$ cat config.mk
export PLATFORM = asap7
export DESIGN_NAME = trap_ctrl
export DESIGN_NICKNAME = d
export VERILOG_FILES = /design/src/rtl/trap_ctrl_pkg.sv /design/src/rtl/trap_ctrl.sv
export SDC_FILE = /design/constraint.sdc
export NUM_CORES = 1
export LEC_CHECK = 0
export BUFFER_PORTS_ARGS = -buffer_cell BUFx2_ASAP7_75t_R
export CORE_ASPECT_RATIO = 1.2
export CORE_MARGIN = 1.5
export CORE_UTILIZATION = 40
export CORNER = BC
export DETAILED_ROUTE_END_ITERATION = 6
export GPL_ROUTABILITY_DRIVEN = 0
export HOLD_SLACK_MARGIN = 12.0
export PLACE_DENSITY = 0.73
export SLEW_MARGIN = 10
export SYNTH_ARGS = -nofsm -noshare
export SYNTH_HDL_FRONTEND = slang
export SYNTH_SLANG_ARGS = --single-unit
$ cat constraint.sdc
# times in ps, capacitances in fF
create_clock -name clk -period 960 [get_ports clk]
set_clock_uncertainty 5 [all_clocks]
set_input_delay 192 -clock clk [delete_from_list [all_inputs] [get_ports clk]]
set_output_delay 192 -clock clk [all_outputs]
set_load 1 [all_outputs]
$ cat src/rtl/trap_ctrl_pkg.sv
// Shared definitions for the trap/return sequencer: FSM encoding, default
// cause codes, the mstatus MIE position and the machine-mode CSR addresses.
package trap_ctrl_pkg;

    // Sequencer states
    typedef enum logic [1:0] {
        ST_IDLE     = 2'd0,
        ST_ENTER    = 2'd1,
        ST_REDIRECT = 2'd2,
        ST_RET      = 2'd3
    } state_t;

    // Default mcause codes (low bits; interrupts also set the top bit)
    localparam int ECALL_CAUSE_DEF = 11;
    localparam int IRQ_CAUSE_DEF   = 7;

    // mstatus bit holding the global machine interrupt enable
    localparam int MSTATUS_MIE_BIT = 3;

    // mtvec MODE field encoding for vectored interrupts
    localparam logic [1:0] MTVEC_MODE_VECTORED = 2'b01;

    // Machine-mode CSR addresses used by the neighbouring register block
    localparam logic [11:0] CSR_MSTATUS = 12'h300;
    localparam logic [11:0] CSR_MIE     = 12'h304;
    localparam logic [11:0] CSR_MTVEC   = 12'h305;
    localparam logic [11:0] CSR_MEPC    = 12'h341;
    localparam logic [11:0] CSR_MCAUSE  = 12'h342;
    localparam logic [11:0] CSR_MIP     = 12'h344;

endpackage

$ cat src/rtl/trap_ctrl.sv
// Trap/return sequencer in front of the CSR block. Accepts an interrupt,
// ecall or mret at commit, strobes mepc/mcause/mstatus updates, then
// redirects fetch to mtvec (trap) or mepc (return) while stalling the core.
//
// Handshake: take is combinational and marks the accept cycle; busy is
// registered and stays high for every cycle the sequence runs, during which
// commit_valid is ignored. All strobes are single-cycle registered pulses.
//
// Optional build macro TRAP_CTRL_VECTORED_EN: honour mtvec MODE=01 for
// interrupts (target = base + 4*IRQ_CAUSE). Without it mtvec[1:0] is ignored.
module trap_ctrl
    import trap_ctrl_pkg::*;
#(
    parameter int XLEN        = 64,
    parameter int ECALL_CAUSE = ECALL_CAUSE_DEF,
    parameter int IRQ_CAUSE   = IRQ_CAUSE_DEF
) (
    input  logic            clk,
    input  logic            rst,
    input  logic            commit_valid,
    input  logic [XLEN-1:0] commit_pc,
    input  logic            is_ecall,
    input  logic            is_mret,
    input  logic            irq_i,
    input  logic [XLEN-1:0] mtvec_i,
    input  logic [XLEN-1:0] mepc_i,
    input  logic [XLEN-1:0] mstatus_i,
    output logic            take,
    output logic            busy,
    output logic            panic,
    output logic            wMepc,
    output logic [XLEN-1:0] mepc_v,
    output logic            wMcause,
    output logic [XLEN-1:0] mcause_v,
    output logic            pc_mret,
    output logic            redirect_valid,
    output logic [XLEN-1:0] redirect_pc
);

    localparam logic [XLEN-1:0] IRQ_MCAUSE   = {1'b1, (XLEN-1)'(IRQ_CAUSE)};
    localparam logic [XLEN-1:0] ECALL_MCAUSE = XLEN'(ECALL_CAUSE);

    state_t          state;
    logic            irq_q;
    logic            irq_pending;
    logic            trap_is_irq;
    logic            irq_edge;
    logic            acc_irq;
    logic            acc_ecall;
    logic            acc_mret;
    logic [XLEN-1:0] trap_base;
    logic [XLEN-1:0] trap_target;
    logic            unused_mstatus;

    // Only MIE is consumed from mstatus
    assign unused_mstatus = ^{mstatus_i[XLEN-1:MSTATUS_MIE_BIT+1],
                              mstatus_i[MSTATUS_MIE_BIT-1:0]};

    // Accept decode: only in IDLE, interrupt beats ecall beats mret
    always_comb begin
        irq_edge  = irq_i & ~irq_q;
        acc_irq   = 1'b0;
        acc_ecall = 1'b0;
        acc_mret  = 1'b0;
        if (state == ST_IDLE && commit_valid) begin
            if (irq_pending && mstatus_i[MSTATUS_MIE_BIT]) begin
                acc_irq = 1'b1;
            end else if (is_ecall) begin
                acc_ecall = 1'b1;
            end else if (is_mret) begin
                acc_mret = 1'b1;
            end
        end
        take = acc_irq | acc_ecall | acc_mret;
    end

    // Trap vector: mtvec base, optionally offset for vectored interrupts
    always_comb begin
        trap_base = {mtvec_i[XLEN-1:2], 2'b00};
`ifdef TRAP_CTRL_VECTORED_EN
        if (trap_is_irq && mtvec_i[1:0] == MTVEC_MODE_VECTORED) begin
            trap_target = trap_base + (XLEN'(IRQ_CAUSE) << 2);
        end else begin
            trap_target = trap_base;
        end
`else
        trap_target = trap_base;
`endif
    end

`ifndef TRAP_CTRL_VECTORED_EN
    logic unused_mtvec_mode;
    assign unused_mtvec_mode = ^{mtvec_i[1:0], trap_is_irq};
`endif

    // Interrupt edge capture; a new edge in the take cycle keeps it pending
    always_ff @(posedge clk or posedge rst) begin
        if (rst) begin
            irq_q       <= 1'b0;
            irq_pending <= 1'b0;
        end else begin
            irq_q       <= irq_i;
            irq_pending <= irq_edge | (irq_pending & ~acc_irq);
        end
    end

    // Sequencer FSM with registered strobes and redirect
    always_ff @(posedge clk or posedge rst) begin
        if (rst) begin
            state          <= ST_IDLE;
            trap_is_irq    <= 1'b0;
            busy           <= 1'b0;
            panic          <= 1'b0;
            wMepc          <= 1'b0;
            wMcause        <= 1'b0;
            pc_mret        <= 1'b0;
            redirect_valid <= 1'b0;
            mepc_v         <= '0;
            mcause_v       <= '0;
            redirect_pc    <= '0;
        end else begin
            // Pulses default low; values hold until the next update
            panic          <= 1'b0;
            wMepc          <= 1'b0;
            wMcause        <= 1'b0;
            pc_mret        <= 1'b0;
            redirect_valid <= 1'b0;
            case (state)
                ST_IDLE: begin
                    busy <= 1'b0;
                    if (acc_irq || acc_ecall) begin
                        state       <= ST_ENTER;
                        trap_is_irq <= acc_irq;
                        busy        <= 1'b1;
                        panic       <= 1'b1;
                        wMepc       <= 1'b1;
                        wMcause     <= 1'b1;
                        mepc_v      <= commit_pc;
                        mcause_v    <= acc_irq ? IRQ_MCAUSE : ECALL_MCAUSE;
                    end else if (acc_mret) begin
                        state          <= ST_RET;
                        busy           <= 1'b1;
                        pc_mret        <= 1'b1;
                        redirect_valid <= 1'b1;
                        redirect_pc    <= mepc_i;
                    end
                end
                ST_ENTER: begin
                    // mtvec is sampled now, after the CSR writes have landed
                    state          <= ST_REDIRECT;
                    busy           <= 1'b1;
                    redirect_valid <= 1'b1;
                    redirect_pc    <= trap_target;
                end
                ST_REDIRECT: begin
                    state <= ST_IDLE;
                    busy  <= 1'b0;
                end
                ST_RET: begin
                    state <= ST_IDLE;
                    busy  <= 1'b0;
                end
                default: begin
                    state <= ST_IDLE;
                    busy  <= 1'b0;
                end
            endcase
        end
    end

endmodule

Yosys cells after proc, flatten, opt, wreduce, memory -nomap -nowiden
Index checks and enable logic that the tools add are counted.
Storage, ports and cells
  input bits: 262
  bits in registers: 200
  output and inout bits: 199
Cells by class
  reductions and logical operators: 8
  mux-type cells: 24
  eq/ne operators: 6
  bitwise logic cells: 7
Operators by type and width (number)
  $mux W64: 3
  $pmux W64 S2: 1
  $mux W1: 15
  $pmux W2 S3: 1
  $eq A2 B2 Y1 const B: 2
  $mux W2: 2
  $ne A2 B2 Y1 const B: 2
  $ne A3 B2 Y1 const B: 1
  $or A1 B1 Y1: 3
  $pmux W1 S3: 1
  $reduce_and A3 Y1: 1
  $and A1 B1 Y1: 2
  $eq A2 B1 Y1 const B: 1
  $logic_and A1 B1 Y1: 2
  $logic_not A2 Y1: 1
  $not A1 Y1: 2
  $pmux W1 S2: 1
  $reduce_and A2 Y1: 1
  $reduce_bool A2 Y1: 1
  $reduce_or A2 Y1: 1
  $logic_or A1 B1 Y1: 1

Longest topological paths before layout
Gate-level depths: netlist (run 1).
  depth after elaboration: 7
  depth in mapped cells: 7

Least setup slack after synthesis (run 1)
OpenSTA, ideal clock, no wires.
  path kind: input -> output
  start point: in commit_valid
  end point: out take
  setup slack: 486.2 ps
  cell stages on the path: 5
  data arrival time: 276.8 ps
  buffers on the path: 2
  path through: AND3x1 BUFx3 NAND2x1 BUFx2 NAND2x1
Between the ends
  cells in the longest elaborated chain, start to end: 4
Ends and longest elaborated chain
  from (decl): line trap_ctrl.sv:20  | input logic commit_valid,
  $logic_and A1 B1 Y1 (*): line trap_ctrl.sv:65  | if (state == ST_IDLE && commit_valid) begin
  $mux W1: line trap_ctrl.sv:65
  $or A1 B1 Y1: line trap_ctrl.sv:74  | take = acc_irq | acc_ecall | acc_mret;
  $or A1 B1 Y1 (*): line trap_ctrl.sv:74
  to (decl): line trap_ctrl.sv:28  | output logic take,
Mark *: on every way between the ends. The rest lies on a longest branch, timed or not.

Worst setup path after layout (run 1)
Same ends and word-level chain as after synthesis.

==> flow_summary.yaml, run 1 <==
yosys:
  synth_comb_area_leader: "compound AO/OA/AOI/OAI gates"
  seq_area_frac_synth_pct: 51.25
  synth_area_leader_cell: "DFFASRHQNx1"
  syn_inst: 735
  yosys-top-cells-area: "DFFASRHQNx1, AO21x1, OA22x2, BUFx2, OA21x2"
  ys.warnings.count: 1
  synth_compound_area_share_pct: 26.86
  synth_xor_area_share_pct: 0
  yosys.area_share.simple_pct: 6.721
  synth-seq-cells: 139
  syn_avg_cell_area_sq_um: 0.1399
  synth_area_sq_um: 102.8
  synth-adder-area-share_pct: 0
  yosysUniqueCellTypes: 20
  synth_top_area_share_pct: 51.25
floorplan:
  die_area_sq_um: 362.6
  rows: 64
  core_area_sq_um: 251.9
  die_x_microns: 17.64
  initial_core_util_pct: 40.81
  io_pins: 461
  die_h_microns: 20.56
cts:
  cts_max_path_buffers: 2
  hold_buffers: 0
  clkLatencyLatePin_ps: 61
  cts_tree: "done"
  clk_pin_slew_ps: 12
  cts_inserted_buffers: 17
  cts-resized-gates: 0
  cts_sinks: 139
  cts_root_buffer: "BUFx4"
  htree_levels: 4
  cts_setup_buffers: 0
detailed_routing:
  dr.pass1.iters: 4
  antenna_left: 0
  vias: 8058
  dr.first_iter.drc_count: 141
  avgRoutedWirePerCell_microns: 2.136
  viasPerCell: 6.100
  route.detailed.drc: 0
  routed_wl_mm: 2.822
outcome:
  status: "completed"
worst_hold_path:
  hold_path.startpoint: "irq_q"
  worstHoldEndpoint: "irq_pending"
  hold_path_class: "register to register"
  hold_depth: 1
finish:
  final_common_cell: "BUFx2"
  final_cell_mix: "BUFx2, INVx1, DFFASRHQNx1, TIEHIx1, AO21x1"
  area_growth_pct: 32.23
  n_antenna_cell: 0
  final_cell_area_sq_um: 136.0
  layout-drive-gt1-share_pct: 42.67
  nets: 1442
  fin_util_pct: 53.96
setup_path:
  cp.arrival_ps: 453
  required_ps: 763
  rr_startpoint: "state[1]"
  startpoint: "commit_valid"
  setup.worst_path.start_class: "primary input"
  crit_path_end_kind: "output pin"
  critPathMaxFanout: 73
  rr_worst_depth: 4
  rr_endpoint: "mepc_v[11]"
  rrSetupSlack_ps: 615
  criticalPathCategory: "primary input to output pin"
global_routing:
  grt_pass1_vias: 7696
  gr-total-overflow: 0
  grt_max_degree: 80
  grt_pass1_wl_mm: 4.219
  gr-usage-all-layers_pct: 9.167
timing:
  max_freq_ghz: 1.540
  fin_crit_sh_pct: 67.66
  setup_slack_ps: 310.5
  setup_viol: 0
  period_needed_ps: 649.6
  setup_tns_ps: 0
  hold_violations: 0
  report.final.slew_viol_count: 0
  slew_headroom_pct: 22.65
  rsz0062_at_grt: "no"
  worst_pin_slew_ps: 247.5
placement:
  place_ws_ps: 320.5
  portBuffers: 336
  place_area_sq_um: 130.9
  hpwl_mm: 2.121
pwr:
  leakage_nw: 62.20
  clockPowerShare_pct: 20.1
  p_per_area_nw_per_um2: 8043
  ir_worst_vdd_uv: 1833
  p_switching_mw: 0.3406
  seq_power_share_pct: 37.5
  p_sw_share_pct: 31.14
  combPwrFrac_pct: 42.3
  internal_power_mw: 0.7528
  totalPowerFinal_mw: 1.093
run:
  max_cap_viol_count: 0
==> worst max-delay path by stage <==
stage                end  slack (ps)  cells after the start
floorplan           take         486                      5
global placement    take         322                      6
detailed placement  take         321                      6
CTS                 take         320                      6
global route        take         299                      6
finish              take         310                      6
==> worst max-delay path: stages <==
cell	delay [ps]
BUFx2	12
AND3x1	12
BUFx3	43
NAND2x2	107
NAND2x1	10
BUFx2	20
==> cell usage after synthesis (all sizes together) <==
cell type	number
INV	143
DFFASRHQN	139
AO21	131
BUF	111
OA21	64
NOR2	62
OA22	62
NAND2	6
AND3	4
AND2	3
OR2	3
AO32	2
OA211	2
AOI21	1
TIEHI	1
TIELO	1
==> metal layers <==
layer | routed length (microns) | share of wire (%) | track usage (%)
M7 | 0 | 0 | 0
M6 | 0 | 0 | 0
M5 | 238 | 8.4 | 4.988
M4 | 482 | 17 | 6.470
M3 | 1165 | 41 | 15.81
M2 | 935 | 33 | 18.60
==> power groups by stage <==
stage / combinational, mW / clock (mW) / sequential, mW
2_1_floorplan: 0.317 / 0 / 0.413
3_3_place_gp: 0.462 / 0 / 0.414
3_5_place_dp: 0.464 / 0 / 0.416
4_1_cts: 0.466 / 0.224 / 0.411
5_1_grt: 0.488 / 0.231 / 0.416
6_report: 0.463 / 0.220 / 0.411
==> logic make-up after synthesis <==
kind of cell    after synthesis
compound gates              262
buf+inv                     254
flops                       139
simple gates                 78
other cells                   2
==> layout make-up <==
| cell class | count | area [sq um] |
|---|---|---|
| tie | 198 | 8.661 |
| fill | 1409 | 116.0 |
| sequential | 139 | 52.69 |
| multi-input combinational | 340 | 34.58 |
| clock buffer | 20 | 4.010 |
| timing repair buffer | 341 | 24.93 |
| clock inverter | 12 | 1.064 |
| inverter | 143 | 6.284 |
| tap | 128 | 3.732 |
==> metrics by stage <==
stage,hold WS [ps],cells
after floorplan,35.28,931
after global placement,35.77,1289
after detailed placement,36.69,1289
after CTS,37.09,1321
after global routing,39.58,1321
final,36.52,1321
==> state kept, by name (all words and copies together), names as in the netlist <==
name,count
busy,1
irq_pending,1
irq_q,1
mcause_v,3
mepc_v,64
pc_mret,1
redirect_pc,64
redirect_valid,1
state,2
wMcause,1
(Power assumes the default switching activity.)
==> run 2: changes to the inputs <==
PLACE_DENSITY = 0.76   (was 0.73)
clock period = 550 ps   (was 960 ps; I/O delays follow)
==> flow_summary.yaml, run 2 (same netlist as run 1, synthesis figures left out) <==
outcome:
  status: "completed"
placement:
  place_inst: 1290
  place_ws_ps: 227.7
  portBuffers: 336
  hpwl_mm: 2.086
setup_path:
  rrSetupSlack_ps: 289
  worstPathCellList: "BUFx2, INVx1, OA211x2, NAND2x1, NAND2x1, BUFx2"
  crit_path_top_delay_cell: "OA211x2"
  rr_endpoint: "redirect_pc[3]"
  required_ps: 435
  slowest_delay_ps: 31
  cp_top_family: "buffers and inverters"
  setup.worst_path.start_class: "primary input"
  crit_path_end_kind: "output pin"
  rr_worst_depth: 5
  rr_startpoint: "state[1]"
  cp_num_buf_inv: 3
  criticalPathCategory: "primary input to output pin"
  crit_cells: 6
  critPathMaxFanout: 5
  cp.arrival_ps: 207
worst_hold_path:
  hold_depth: 1
  hold_path_class: "register to register"
  hold_path.startpoint: "irq_q"
  worstHoldEndpoint: "irq_pending"
finish:
  final_common_cell: "BUFx2"
  area_growth_pct: 32.64
  stdcell_count: 1323
  top_regs: "mepc_v x64, redirect_pc x64, mcause_v x3"
  nets: 1444
  layout-drive-gt1-share_pct: 42.85
  multiInputGateArea_sq_um: 34.60
  fillers: 1389
  ff_latch_area_sq_um: 52.69
  n_antenna_cell: 0
  final_cell_mix: "BUFx2, INVx1, DFFASRHQNx1, TIEHIx1, AO21x1"
cts:
  hold_buffers: 0
  cts-resized-gates: 0
  htree_levels: 4
  clkLatencyLatePin_ps: 64
  cts_sinks: 139
  cts_inserted_buffers: 17
  clk_pin_slew_ps: 13
  cts_max_path_buffers: 2
  cts_tree: "done"
  cts_root_buffer: "BUFx4"
  cts_setup_buffers: 0
timing:
  slew_headroom_pct: 23.90
  setup_viol: 0
  worst_pin_slew_ps: 243.5
  report.final.slew_viol_count: 0
  setup_slack_ps: 228.1
  hold_slack_ps: 36.57
  hold_violations: 0
  rsz0062_at_grt: "no"
  setup_tns_ps: 0
  period_needed_ps: 321.9
  max_freq_ghz: 3.106
  fin_crit_sh_pct: 58.53
detailed_routing:
  dr.first_iter.drc_count: 218
  dr.pass1.iters: 4
  routed_wl_mm: 2.775
  viasPerCell: 6.163
  avgRoutedWirePerCell_microns: 2.098
  antenna_left: 0
  route.detailed.drc: 0
  vias: 8153
global_routing:
  grt_pass1_vias: 7634
  grt_max_degree: 127
  grt_pass1_wl_mm: 4.147
  gr-total-overflow: 0
  gr-usage-all-layers_pct: 9.054
pwr:
  combPwrFrac_pct: 42.5
  internal_power_mw: 1.310
  totalPowerFinal_mw: 1.902
  leakage_nw: 62.69
  seq_power_share_pct: 37.6
  ir_worst_vdd_uv: 3420
  p_switching_mw: 0.5920
  p_sw_share_pct: 31.13
  clockPowerShare_pct: 19.9
  p_per_area_nw_per_um2: 13940
floorplan:
  rows: 64
  io_pins: 461
  initial_core_util_pct: 40.81
  die_x_microns: 17.64
  die_h_microns: 20.56
  die_area_sq_um: 362.6
  core_area_sq_um: 251.9
run:
  max_cap_viol_count: 0
-- run 2: cell types whose count changed in the layout (fill, tap and decap cells not counted) --
cell / previous run / this run
AND3x1: 4 / 3
AND3x2: 0 / 1
BUFx16f: 0 / 1
BUFx2: 336 / 337
BUFx3: 5 / 4
BUFx6f: 0 / 2
BUFx8: 1 / 0
INVx3: 4 / 5
INVx4: 5 / 4
-- run 2: per-stage QoR --
stage               cell area, sq um  utilization (%)
floorplan                      111.4                -
global placement               131.1            52.04
detailed placement             131.1            52.04
CTS                            136.1            54.00
global route                   136.4            54.13
finish                         136.4            54.13
-- run 2: how the worst max path moves through the flow --
| stage | to | slack [ps] | startpoint |
|---|---|---|---|
| 2_1_floorplan | busy | 176 | rst |
| 5_1_grt | take | 218 | state[1] |
| 4_1_cts | take | 227 | commit_valid |
| 6_report | take | 228 | is_ecall |
| 3_5_place_dp | take | 228 | is_ecall |
| 3_3_place_gp | take | 228 | commit_valid |
-- run 2: worst register-to-register path, stage delays in order (launching register included) --
cell and delay, ps:
DFFASRHQNx1 51, AND3x1 16, OA211x2 27, BUFx6f 27, AO21x1 109, OA22x2 20
-- run 2: cell type report --
class | instances | area share (%)
Clock inverter | 12 | 0.7697
Tie cell | 198 | 6.350
Timing Repair Buffer | 343 | 18.67
Tap cell | 128 | 2.737
Multi-Input combinational cell | 340 | 25.37
Sequential cell | 139 | 38.64
Clock buffer | 20 | 2.865
Inverter | 143 | 4.608
-- run 2: power groups by stage --
stage               clock [mW]  combinational, mW  sequential [mW]
floorplan                    0              0.553            0.722
global placement             0              0.805            0.722
detailed placement           0              0.811            0.726
CTS                      0.384              0.814            0.717
global route             0.397              0.855            0.725
finish                   0.378              0.808            0.715
-- run 2: per-layer routing --
| layer | track usage, % | wire length, microns |
|---|---|---|
| M2 | 18.33 | 903 |
| M3 | 15.07 | 1113 |
| M4 | 6.895 | 508 |
| M5 | 5.217 | 249 |
| M6 | 0 | 0 |
| M7 | 0 | 0 |
==> run 3: changes to the inputs <==
clock period = 280 ps   (was 550 ps; I/O delays follow)
==> flow_summary.yaml, run 3 (same netlist as run 1, synthesis figures left out) <==
outcome:
  status: "completed"
floorplan:
  die_h_microns: 20.56
  rows: 64
  core_area_sq_um: 251.9
  initial_core_util_pct: 40.81
  die_x_microns: 17.64
  io_pins: 461
  die_area_sq_um: 362.6
setup_path:
  cp_common_cell: "NAND2x1"
  critPathMaxFanout: 14
  crit_path_top_delay_cell: "DFFASRHQNx1"
  crit_cells: 4
  cp_num_buf_inv: 1
  rr_startpoint: "state[1]"
  rr_worst_depth: 5
  criticalPathCategory: "register to output pin"
  cp_top_family: "simple AND/OR/NAND/NOR gates"
  worstPathCellList: "AND3x4, NAND2x1, NAND2x1, BUFx2"
  required_ps: 219
  rr_endpoint: "redirect_pc[6]"
  startpoint: "state[1]"
  cp.arrival_ps: 202
  slowest_delay_ps: 54
  crit_path_end_kind: "output pin"
  rrSetupSlack_ps: 49
  cp-endpoint: "take"
  setup.worst_path.start_class: "register"
pwr:
  totalPowerFinal_mw: 3.841
  ir_worst_vdd_uv: 7417
  p_sw_share_pct: 31.93
  seq_power_share_pct: 36.7
  clockPowerShare_pct: 19.5
  p_switching_mw: 1.226
  p_per_area_nw_per_um2: 24890
  leakage_nw: 73.93
  internal_power_mw: 2.615
  combPwrFrac_pct: 43.7
timing:
  setup_tns_ps: 0
  setup_slack_ps: 16.76
  slew_headroom_pct: 57.15
  rsz0062_at_grt: "no"
  max_freq_ghz: 3.799
  hold_violations: 0
  report.final.slew_viol_count: 0
  setup_viol: 0
  period_needed_ps: 263.2
  fin_crit_sh_pct: 94.01
  worst_pin_slew_ps: 137.1
cts:
  cts_max_path_buffers: 2
  clk_pin_slew_ps: 13
  cts_root_buffer: "BUFx4"
  cts_setup_buffers: 0
  cts_sinks: 139
  htree_levels: 4
  cts_tree: "done"
  clkLatencyLatePin_ps: 63
  cts_inserted_buffers: 17
detailed_routing:
  vias: 9550
  routed_wl_mm: 3.230
  wl_m2_mm: 1.010
  antenna_left: 0
  avgRoutedWirePerCell_microns: 2.068
  viasPerCell: 6.114
  route.detailed.drc: 0
  routed-wl-m4_microns: 501
  dr.first_iter.drc_count: 196
  dr.pass1.iters: 4
  dr_wl_m3_mm: 1.477
global_routing:
  gr-total-overflow: 0
  grt_pass1_vias: 8742
  grt_pass1_wl_mm: 4.594
  grt_max_degree: 78
  gr-usage-all-layers_pct: 9.912
placement:
  hpwl_mm: 2.151
  place_inst: 1298
  portBuffers: 336
  place_ws_ps: 58.14
finish:
  top_regs: "mepc_v x64, redirect_pc x64, mcause_v x3"
  final_cell_mix: "BUFx2, INVx1, DFFASRHQNx1, TIEHIx1, AO21x1"
  final_common_cell: "BUFx2"
  n_antenna_cell: 0
  layout-drive-gt1-share_pct: 52.37
  nets: 1683
  stdcell_count: 1562
  fillers: 1165
  area_growth_pct: 50.10
worst_hold_path:
  hold_path.startpoint: "commit_pc[10]"
  hold_path_class: "primary input to register"
run:
  max_cap_viol_count: 0
run 3: changes by cell type in the layout (fill, tap and decap cells not counted):
cell,before,now
INVx4,4,2
BUFx6f,2,5
BUFx2,337,569
BUFx16f,1,0
AND3x2,1,0
INVx5,4,6
BUFx24,0,1
AND3x4,0,1
BUFx3,4,8
run 3: worst min-delay path by stage:
stage                 endpoint  slack, ps  cells past startpoint
2_1_floorplan      irq_pending         35                      1
3_3_place_gp       irq_pending         36                      1
3_5_place_dp       irq_pending         36                      1
4_1_cts        redirect_pc[39]         12                      3
5_1_grt        redirect_pc[57]         12                      3
6_report            mepc_v[10]         15                      3
run 3: area by class of cell:
class | count | area (sq um) | share of cell area (%)
inverters | 143 | 6.284 | 4.072
clock inverters | 12 | 1.079 | 0.6991
tie cells | 198 | 8.661 | 5.612
flip-flops and latches | 139 | 52.69 | 34.14
clock buffers | 20 | 3.907 | 2.532
multi-input cells | 340 | 34.70 | 22.48
repair buffers | 582 | 43.27 | 28.04
well taps | 128 | 3.732 | 2.419
run 3: timing repair:
| item | 4_1_cts | 5_1_grt |
|---|---|---|
| gates resized for setup | 0 | 1 |
| hold buffers | 163 | 69 |
| endpoints found under the setup margin | 0 | 1 |
| hold endpoints to repair | 164 | 69 |
run 3: power groups by stage:
stage | logic, mW | clock network, mW | registers [mW]
2_1_floorplan | 1.09 | 0 | 1.41
3_3_place_gp | 1.58 | 0 | 1.42
5_1_grt | 1.76 | 0.779 | 1.43
6_report | 1.68 | 0.750 | 1.41
3_5_place_dp | 1.58 | 0 | 1.43
4_1_cts | 1.64 | 0.758 | 1.41
run 3: stage by stage:
| step | area (sq um) | hold slack [ps] | util (%) |
|---|---|---|---|
| final | 154.3 | 14.76 | 61.26 |
| after global routing | 154.3 | 12.01 | 61.26 |
| after CTS | 149.2 | 12.00 | 59.22 |
| after detailed placement | 132.3 | 36.30 | 52.52 |
| after global placement | 132.3 | 35.67 | 52.52 |
| after floorplan | 111.4 | 35.28 | - |
run 3: layer usage:
layer	share of wire, %	global-route usage (%)	up-vias
M6	0	0	0
M4	16	5.389	223
M7	0	0	-
M5	7.4	4.661	0
M3	46	18.74	951
M2	31	20.20	4908
M1	-	-	3468
run 3: worst register-to-register path, stage delays in order (launching register included):
cell and delay, ps:
DFFASRHQNx1 54, AND3x1 17, OA211x2 32, BUFx24 24, AO21x1 74, OA22x2 19
